### src/rtl/pmod_enc_if.sv
// Command handshake for the Pmod encoder emulator: a valid/ready transfer of
// one rotation command {dir, count}.
interface pmod_enc_if;
  logic       valid;
  logic       ready;
  logic       dir;
  logic [7:0] count;

  modport master (output valid, output dir, output count, input ready);
  modport slave  (input valid, input dir, input count, output ready);
endinterface

### src/rtl/pmod_enc_emu.sv
// Pmod rotary encoder emulator: queues {dir,count} rotation commands and plays them
// out as glitch-free quadrature on A/B, alongside registered button/switch levels.
module pmod_enc_emu #(
  parameter int PHASE_CYCLES = 1000,
  parameter int GAP_CYCLES   = 5000,
  parameter int FIFO_DEPTH   = 4
) (
  input  logic           clk,
  input  logic           rst,
  pmod_enc_if.slave      cmd,
  input  logic           btn_in,
  input  logic           sw_in,
  output logic [3:0]     enc_out,
  output logic           busy,
  output logic           done,
  output logic [2:0]     level
);

  localparam int AW   = $clog2(FIFO_DEPTH);
  localparam int LW   = AW + 1;
  localparam int TMAX = (PHASE_CYCLES > GAP_CYCLES) ? PHASE_CYCLES : GAP_CYCLES;
  localparam int TW   = $clog2(TMAX);
  localparam logic [TW-1:0] PHASE_LOAD = TW'(PHASE_CYCLES - 1);
  localparam logic [TW-1:0] GAP_LOAD   = TW'(GAP_CYCLES - 1);

  typedef enum logic [1:0] {IDLE, LOAD, STEP, GAP} state_t;

  logic [8:0]    mem [FIFO_DEPTH];
  logic [AW-1:0] wr_ptr_reg, rd_ptr_reg;
  logic [LW-1:0] fill_reg;
  logic          push, pop;
  logic [8:0]    head;

  state_t        state_reg, state_next;
  logic [TW-1:0] tmr_reg, tmr_next;
  logic [7:0]    count_reg, count_next;
  logic          dir_reg, dir_next;
  logic [1:0]    phase_reg, phase_next;
  logic [1:0]    ab_reg, ab_next;       // {A, B}
  logic          done_reg, done_next;
  logic          btn_reg, sw_reg;

  // Gray position within one detent; phase 0 is the 11 rest state.
  function automatic logic [1:0] quad_ab(input logic cw, input logic [1:0] ph);
    logic [1:0] r;
    case (ph)
      2'd0:    r = 2'b11;
      2'd1:    r = cw ? 2'b01 : 2'b10;
      2'd2:    r = 2'b00;
      default: r = cw ? 2'b10 : 2'b01;
    endcase
    return r;
  endfunction

  assign cmd.ready = (fill_reg != LW'(FIFO_DEPTH));
  assign push      = cmd.valid & cmd.ready;

  always_ff @(posedge clk) begin
    if (push) mem[wr_ptr_reg] <= {cmd.dir, cmd.count};
  end

  always_ff @(posedge clk or posedge rst) begin
    if (rst) begin
      wr_ptr_reg <= '0;
      rd_ptr_reg <= '0;
      fill_reg   <= '0;
    end else begin
      if (push) wr_ptr_reg <= wr_ptr_reg + 1'b1;
      if (pop)  rd_ptr_reg <= rd_ptr_reg + 1'b1;
      case ({push, pop})
        2'b10:   fill_reg <= fill_reg + 1'b1;
        2'b01:   fill_reg <= fill_reg - 1'b1;
        default: fill_reg <= fill_reg;
      endcase
    end
  end

  always_comb begin
    state_next = state_reg;
    tmr_next   = tmr_reg;
    count_next = count_reg;
    dir_next   = dir_reg;
    phase_next = phase_reg;
    ab_next    = ab_reg;
    done_next  = 1'b0;
    pop        = 1'b0;
    head       = mem[rd_ptr_reg];
    case (state_reg)
      IDLE: if (fill_reg != '0) state_next = LOAD;
      LOAD: begin
        pop        = 1'b1;
        dir_next   = head[8];
        count_next = head[7:0];
        phase_next = 2'd0;
        ab_next    = 2'b11;
        if (head[7:0] == 8'd0) begin
          state_next = GAP;
          tmr_next   = GAP_LOAD;
        end else begin
          state_next = STEP;
          tmr_next   = PHASE_LOAD;
        end
      end
      STEP: begin
        if (tmr_reg != '0) begin
          tmr_next = tmr_reg - 1'b1;
        end else begin
          tmr_next   = PHASE_LOAD;
          phase_next = phase_reg + 2'd1;
          ab_next    = quad_ab(dir_reg, phase_reg + 2'd1);
          // Fourth advance lands back on 11: one detent finished.
          if (phase_reg == 2'd3) begin
            count_next = count_reg - 8'd1;
            if (count_reg == 8'd1) begin
              state_next = GAP;
              tmr_next   = GAP_LOAD;
            end
          end
        end
      end
      GAP: begin
        ab_next = 2'b11;
        if (tmr_reg != '0) begin
          tmr_next = tmr_reg - 1'b1;
        end else begin
          done_next  = 1'b1;
          state_next = IDLE;
        end
      end
      default: state_next = IDLE;
    endcase
  end

  always_ff @(posedge clk or posedge rst) begin
    if (rst) begin
      state_reg <= IDLE;
      tmr_reg   <= '0;
      count_reg <= '0;
      dir_reg   <= 1'b0;
      phase_reg <= 2'd0;
      ab_reg    <= 2'b11;
      done_reg  <= 1'b0;
      btn_reg   <= 1'b0;
      sw_reg    <= 1'b0;
    end else begin
      state_reg <= state_next;
      tmr_reg   <= tmr_next;
      count_reg <= count_next;
      dir_reg   <= dir_next;
      phase_reg <= phase_next;
      ab_reg    <= ab_next;
      done_reg  <= done_next;
      btn_reg   <= btn_in;
      sw_reg    <= sw_in;
    end
  end

  assign enc_out = {sw_reg, btn_reg, ab_reg[0], ab_reg[1]};
  assign busy    = (state_reg != IDLE) || (fill_reg != '0);
  assign done    = done_reg;
  assign level   = 3'(fill_reg);

endmodule

### src/flat_wrapper.sv
// flat-port wrapper written by rule: the top's interface ports become plain ports
module pmod_enc_emu_flat 
#(
  parameter int PHASE_CYCLES = 1000,
  parameter int GAP_CYCLES   = 5000,
  parameter int FIFO_DEPTH   = 4
)
  (clk, rst, btn_in, sw_in, enc_out, busy, done, level, cmd_valid, cmd_dir, cmd_count, cmd_ready);
  pmod_enc_if cmd_i ();
  input  logic clk;
  input  logic rst;
  input  logic btn_in;
  input  logic sw_in;
  output logic [3:0] enc_out;
  output logic busy;
  output logic done;
  output logic [2:0] level;
  input wire logic [$bits(cmd_i.valid)-1:0] cmd_valid;
  input wire logic [$bits(cmd_i.dir)-1:0] cmd_dir;
  input wire logic [$bits(cmd_i.count)-1:0] cmd_count;
  output wire logic [$bits(cmd_i.ready)-1:0] cmd_ready;
  assign cmd_i.valid = cmd_valid;
  assign cmd_i.dir = cmd_dir;
  assign cmd_i.count = cmd_count;
  assign cmd_ready = cmd_i.ready;
  pmod_enc_emu #(.PHASE_CYCLES(PHASE_CYCLES), .GAP_CYCLES(GAP_CYCLES), .FIFO_DEPTH(FIFO_DEPTH)) u_core (.clk(clk), .rst(rst), .cmd(cmd_i), .btn_in(btn_in), .sw_in(sw_in), .enc_out(enc_out), .busy(busy), .done(done), .level(level));
endmodule
### config.mk
export PLATFORM = asap7
export DESIGN_NAME = pmod_enc_emu_flat
export DESIGN_NICKNAME = d
export VERILOG_FILES = /design/src/rtl/pmod_enc_if.sv /design/src/rtl/pmod_enc_emu.sv /design/src/flat_wrapper.sv
export SDC_FILE = /design/constraint.sdc
export NUM_CORES = 1
export LEC_CHECK = 0
export BUFFER_PORTS_ARGS = -buffer_cell BUFx4_ASAP7_75t_R
export CAP_MARGIN = 20
export CELL_PAD_IN_SITES_DETAIL_PLACEMENT = 0
export CELL_PAD_IN_SITES_GLOBAL_PLACEMENT = 1
export CORE_ASPECT_RATIO = 0.75
export CORE_UTILIZATION = 49
export CORNER = WC
export DETAILED_ROUTE_END_ITERATION = 16
export HOLD_SLACK_MARGIN = 2.0
export PLACE_DENSITY = 0.8
export SETUP_SLACK_MARGIN = 20.0
export SKIP_CTS_REPAIR_TIMING = 1
export SLEW_MARGIN = 10
export SYNTH_ARGS = -nofsm -noshare
export SYNTH_HDL_FRONTEND = slang
export SYNTH_SLANG_ARGS = --single-unit
### constraint.sdc
# times in ps, capacitances in fF
create_clock -name clk -period 510 [get_ports clk]
set_input_delay 25.5 -clock clk [delete_from_list [all_inputs] [get_ports clk]]
set_output_delay 25.5 -clock clk [all_outputs]
set_load 1 [all_outputs]
==> metrics.txt, run 1 <==
relative max-transition margin=46.9%; htree depth=3; Worst R2R Start=u_core.rd_ptr_reg[1]; CP Data Arrival Time=573 ps; Min-Delay Path Class=input pin to asynchronous set/reset pin; final hold vios=0; Pre-antenna DRT Iters=4; ys async rst share=51.4%; gate count after technology mapping=~400; CP Capture Type=flip-flop; data required time of the worst path=slightly below 600 ps; vias in the first global route=3381; M3 wire length=439 um; PwrDens=~7100 mW/mm^2; FF+latch count, synth=74; first-pass GRT wire length=1610 um; max frequency=2050 MHz; Final period util=95.8%; worst slew pin tran=around 170 ps; crit path time final=489 ps; Mapped Avg Cell Area=approximately 0.14 um^2; Final ANT Viol Nets=0; CP Launch Type=flip-flop; Core Util, Final=59.2%; # diodes=0; IO buf count=23; sequential fraction of the synthesis area=between 40% and 50%; Congestion Overflow GR=0; Setup TNS=0 ps; Max Fanout on Critical Path=24; delay-heaviest family, CP=simple AND/OR/NAND/NOR gates; most common cell after layout, fill and taps aside=AO21x1; VDD IR max=about 1900 uV; Area Overhead vs Synth=15.7%; WL final=1010 um; FP Rows=33; Slew Viols, Final=0; RSZ-0062 raised after global routing=true; Final Setup Violations=0; Top FF cell, synth=DFFASRHQNx1; nets=520; WS Path Type=flip-flop to flip-flop; GRT Util Overall=~7.7%; Yosys cell types=37; DP Wirelength=approximately 740 um; clk root buf=BUFx4; share of layout cells above drive strength 1=about 30%; Post-Place Cell Area=61.2 um^2; crit path cell chain=BUFx6f > NAND2x1 > OA211x2 > OR4x1 > OR5x1 > AND2x2 > AO221x2; DR vias=approximately 4k; largest net degree at the start of global routing=25; chip width=approximately 14 um; commonest non-fill, non-tap cells in the layout=AO21x1, NOR2x1, INVx1, BUFx2; die area=around 160 um^2; Pwr Total=about 0.00046 W; Die Y=between 10 and 15 um; crit path max-delay cell type=DFFASRHQNx1; Residual DRC=0; DR WL/cell=between 1.5 and 2 um; Vias/cell=approximately 7; clock buffer count from CTS=9; Max Clock Skew=a little under 6 ps; initial drt markers=97; max reg flops=36; reg2reg path depth=7; R2R Path End=u_core.tmr_reg[6]; TritonCTS clock tree=done; Placeable Area=approximately 110 um^2; hold_ws=between 3 and 4 ps; M2 WL=around 470 um; # IOs=24; max incr delay on CP=approximately 96 ps; Initial Utilization=around half; mapped cell area=~56 um^2; clk sinks=74; Design Area, Final=64.7 um^2; clock-pin slew on the worst setup and hold paths=roughly 35 ps; Max Buffers Root-to-Sink=2; Max Cap Viol=0; Pleak=738 nW; Synth Warn #=1; slack of the worst reg-to-reg path=between 20 and 25 ps; status=finished clean; M4 wire length=83 um; GP Congestion=between 0.5 and 0.6; Buf+Inv Stages, Crit Path=1; worst skew pair latency=a little over 90 ps
==> metal layers <==
| layer | vias to the layer above | track usage (%) | part of all wire [%] |
|---|---|---|---|
| M3 | 206 | 14.0 | 43 |
| M5 | 0 | 1.75 | 2.1 |
| M2 | 2169 | 19.6 | 46 |
| M1 | 1534 | - | - |
| M4 | 24 | 2.49 | 8.2 |
| M7 | - | 0 | 0 |
| M6 | 0 | 0 | 0 |
==> Yosys cell counts, types with 11 or more instances <==
library cell | instances | area [um^2]
AND2x2 | 15 | 1.31
AND3x1 | 20 | 1.75
AO21x1 | 55 | 4.81
BUFx2 | 15 | 1.09
DFFASRHQNx1 | 38 | 14.4
DFFHQNx1 | 36 | 10.5
INVx1 | 44 | 1.92
NAND2x1 | 28 | 2.45
NOR2x1 | 45 | 3.94
OA211x2 | 17 | 1.98
OA21x2 | 11 | 1.12
XNOR2x2 | 12 | 1.92
==> layout make-up <==
cell class	count	area, um^2
clock buffer	13	1.39
clock inverter	3	0.190
fill	605	44.5
inverter	45	2.00
multi-input combinational	268	26.7
sequential	74	24.9
tap	66	1.92
tie	38	1.66
timing repair buffer	70	5.90
==> how the worst max path moves through the flow <==
| stage | depth (start not counted) | end | start |
|---|---|---|---|
| 6_report | 7 | u_core.tmr_reg[6] | u_core.rd_ptr_reg[1] |
| 3_3_place_gp | 7 | u_core.tmr_reg[5] | u_core.rd_ptr_reg[1] |
| 5_1_grt | 7 | u_core.tmr_reg[6] | u_core.rd_ptr_reg[1] |
| 3_5_place_dp | 7 | u_core.tmr_reg[6] | u_core.rd_ptr_reg[1] |
| 2_1_floorplan | 8 | u_core.state_reg[0] | u_core.rd_ptr_reg[1] |
| 4_1_cts | 7 | u_core.tmr_reg[6] | u_core.rd_ptr_reg[1] |
==> tightest hold or removal path: cells and delay by family <==
family / cells / cell delay (ps)
buf+inv: 3 / 123
==> report_power, final <==
part	total [W]	switching [W]	internal, W
Clock	0.0000829	0.0000444	0.0000385
Sequential	0.000222	0.0000305	0.000191
Combinational	0.000152	0.0000648	0.0000871
Total	0.000457	0.000140	0.000317
==> metrics by stage <==
stage / instances / worst slack (ps)
3_3_place_gp: 535 / 37.1
2_1_floorplan: 449 / 28.0
3_5_place_dp: 535 / 29.4
4_1_cts: 551 / 26.1
6_report: 577 / 21.4
5_1_grt: 577 / 15.4
==> cells by family after synthesis <==
| group | share of synthesized area, % |
|---|---|
| buffers and inverters | 7.59 |
| AND/OR/NAND/NOR | 22.9 |
| XOR/XNOR | 3.73 |
| AO/OA/AOI/OAI | 21.2 |
| flip-flops | 44.5 |
| other | 0.0782 |
No activity file was read; power rests on OpenSTA's default activity.
==> run 2: changes to the inputs <==
CORE_UTILIZATION = 30   (was 49)
PLACE_DENSITY = 0.54   (was 0.8)
==> run 2 against run 1 <==
Net effect: wire length grew 9.6%; global-route usage is 2.1 points lower; sequential power hardly changed; combinational power hardly changed; critical path depth unchanged; final area is 2.3% higher; non-clock buffer count fell by 3; clock-buffer cell count stayed put; clock skew increased by 1.3 ps; highest routed layer unchanged.
==> metrics.txt, run 2 (same netlist as run 1, synthesis figures left out) <==
status=finished clean; Final Setup Violations=0; DR WL/cell=~1.9 um; commonest non-fill, non-tap cells in the layout=AO21x1, NOR2x1, INVx1; most common cell after layout, fill and taps aside=AO21x1; reg2reg path depth=7; share of layout cells above drive strength 1=29.7%; Initial Utilization=just over 30%; worst slew pin tran=approximately 180 ps; Area Overhead vs Synth=18.3%; clk root buf=BUFx4; Setup TNS=0 ps; Residual DRC=0; first-pass GRT wire length=1740 um; Final ANT Viol Nets=0; GRT Util Overall=between 5 and 6%; Post-Place Cell Area=roughly 62 um^2; die area=roughly 250 um^2; R2R Path End=u_core.tmr_reg[6]; clock-pin slew on the worst setup and hold paths=between 30 and 40 ps; slack of the worst reg-to-reg path=roughly 27 ps; CP Data Arrival Time=approximately 570 ps; Pwr Total=0.000502 W; clock buffer count from CTS=9; PwrDens=around 7600 mW/mm^2; M2 WL=roughly 540 um; M3 wire length=around 480 um; Slew Viols, Final=0; GP Congestion=about 0.53; RSZ-0062 raised after global routing=true; IO buf count=23; Design Area, Final=around 66 um^2; FP Rows=43; M4 wire length=approximately 60 um; chip width=17.8 um; Min-Delay Path Class=input pin to asynchronous set/reset pin; clk sinks=74; Worst R2R Start=u_core.rd_ptr_reg[1]; WL final=1110 um; max reg flops=36; vias in the first global route=approximately 3.5k; Core Util, Final=a little over a third; Vias/cell=~6.5; crit path time final=between 400 and 500 ps; Pre-antenna DRT Iters=4; Max Buffers Root-to-Sink=2; TritonCTS clock tree=done; Max Clock Skew=7.18 ps; CP Launch Type=flip-flop; Final period util=a little over nine tenths; # IOs=24; max frequency=between 2000 and 2500 MHz; Placeable Area=182 um^2; Pleak=roughly 760 nW; data required time of the worst path=599 ps; worst skew pair latency=~95 ps; Max Cap Viol=0; largest net degree at the start of global routing=37; CP Capture Type=flip-flop; Die Y=between 10 and 15 um; htree depth=3; nets=just over 500; Max Fanout on Critical Path=36; VDD IR max=~3200 uV; DP Wirelength=between 800 and 900 um; relative max-transition margin=43.9%; initial drt markers=about 140; # diodes=0; Congestion Overflow GR=0; final hold vios=0; DR vias=around 3.8k; WS Path Type=flip-flop to flip-flop
==> run 2: changes by cell type in the layout (fill, tap and decap cells not counted), sizes merged <==
cell / delta
BUF: -3
==> run 2: worst max-delay path by stage <==
stage	from	cells past startpoint	endpoint	slack [ps]
final	u_core.rd_ptr_reg[1]	7	u_core.tmr_reg[6]	27
after CTS	u_core.rd_ptr_reg[1]	7	u_core.tmr_reg[5]	17
after detailed placement	u_core.rd_ptr_reg[1]	7	u_core.tmr_reg[6]	23
after global placement	u_core.rd_ptr_reg[1]	7	u_core.tmr_reg[6]	32
after global routing	u_core.rd_ptr_reg[1]	7	u_core.tmr_reg[6]	15
after floorplan	u_core.rd_ptr_reg[1]	8	u_core.state_reg[0]	28
==> run 2: metrics by stage <==
step | std cells | hold WS (ps) | worst slack (ps)
final | 594 | 4.69 | 27.2
after global routing | 594 | 3.66 | 15.0
after CTS | 569 | -66.0 | 17.5
after detailed placement | 553 | 44.1 | 22.7
after global placement | 553 | 44.0 | 32.1
after floorplan | 449 | 6.64 | 28.0
==> run 2: critical path, cell delays in order, from the launching register on <==
cell and delay [ps]:
DFFASRHQNx1 92, BUFx10 54, NAND2x1 18, OA211x2 58, OR4x1 61, OR5x1 93, AND2x2 43, AO221x2 53
==> run 2: final cells by class <==
cell class	instances	area (um^2)
Inverter	45	2.00
Fill cell	908	116
Timing Repair Buffer	67	5.76
Sequential cell	74	24.9
Tie cell	38	1.66
Tap cell	86	2.51
Clock buffer	13	2.35
Clock inverter	3	0.248
Multi-Input combinational cell	268	26.7
==> run 2: layer usage <==
metal | up-vias | global-route usage (%) | part of all wire [%]
M1 | 1528 | - | -
M2 | 2164 | 14.2 | 48
M7 | - | 0 | 0
M5 | 0 | 1.85 | 2.7
M6 | 0 | 0 | 0
M3 | 120 | 9.61 | 43
M4 | 25 | 1.94 | 5.4
==> run 2: where the power goes <==
group          total [W]  internal [W]  switching, W  leakage [nW]
clock           0.000127     0.0000760     0.0000512          50.3
combinational   0.000153     0.0000871     0.0000656           504
sequential      0.000222      0.000191     0.0000306           208
total           0.000502      0.000354      0.000147           762
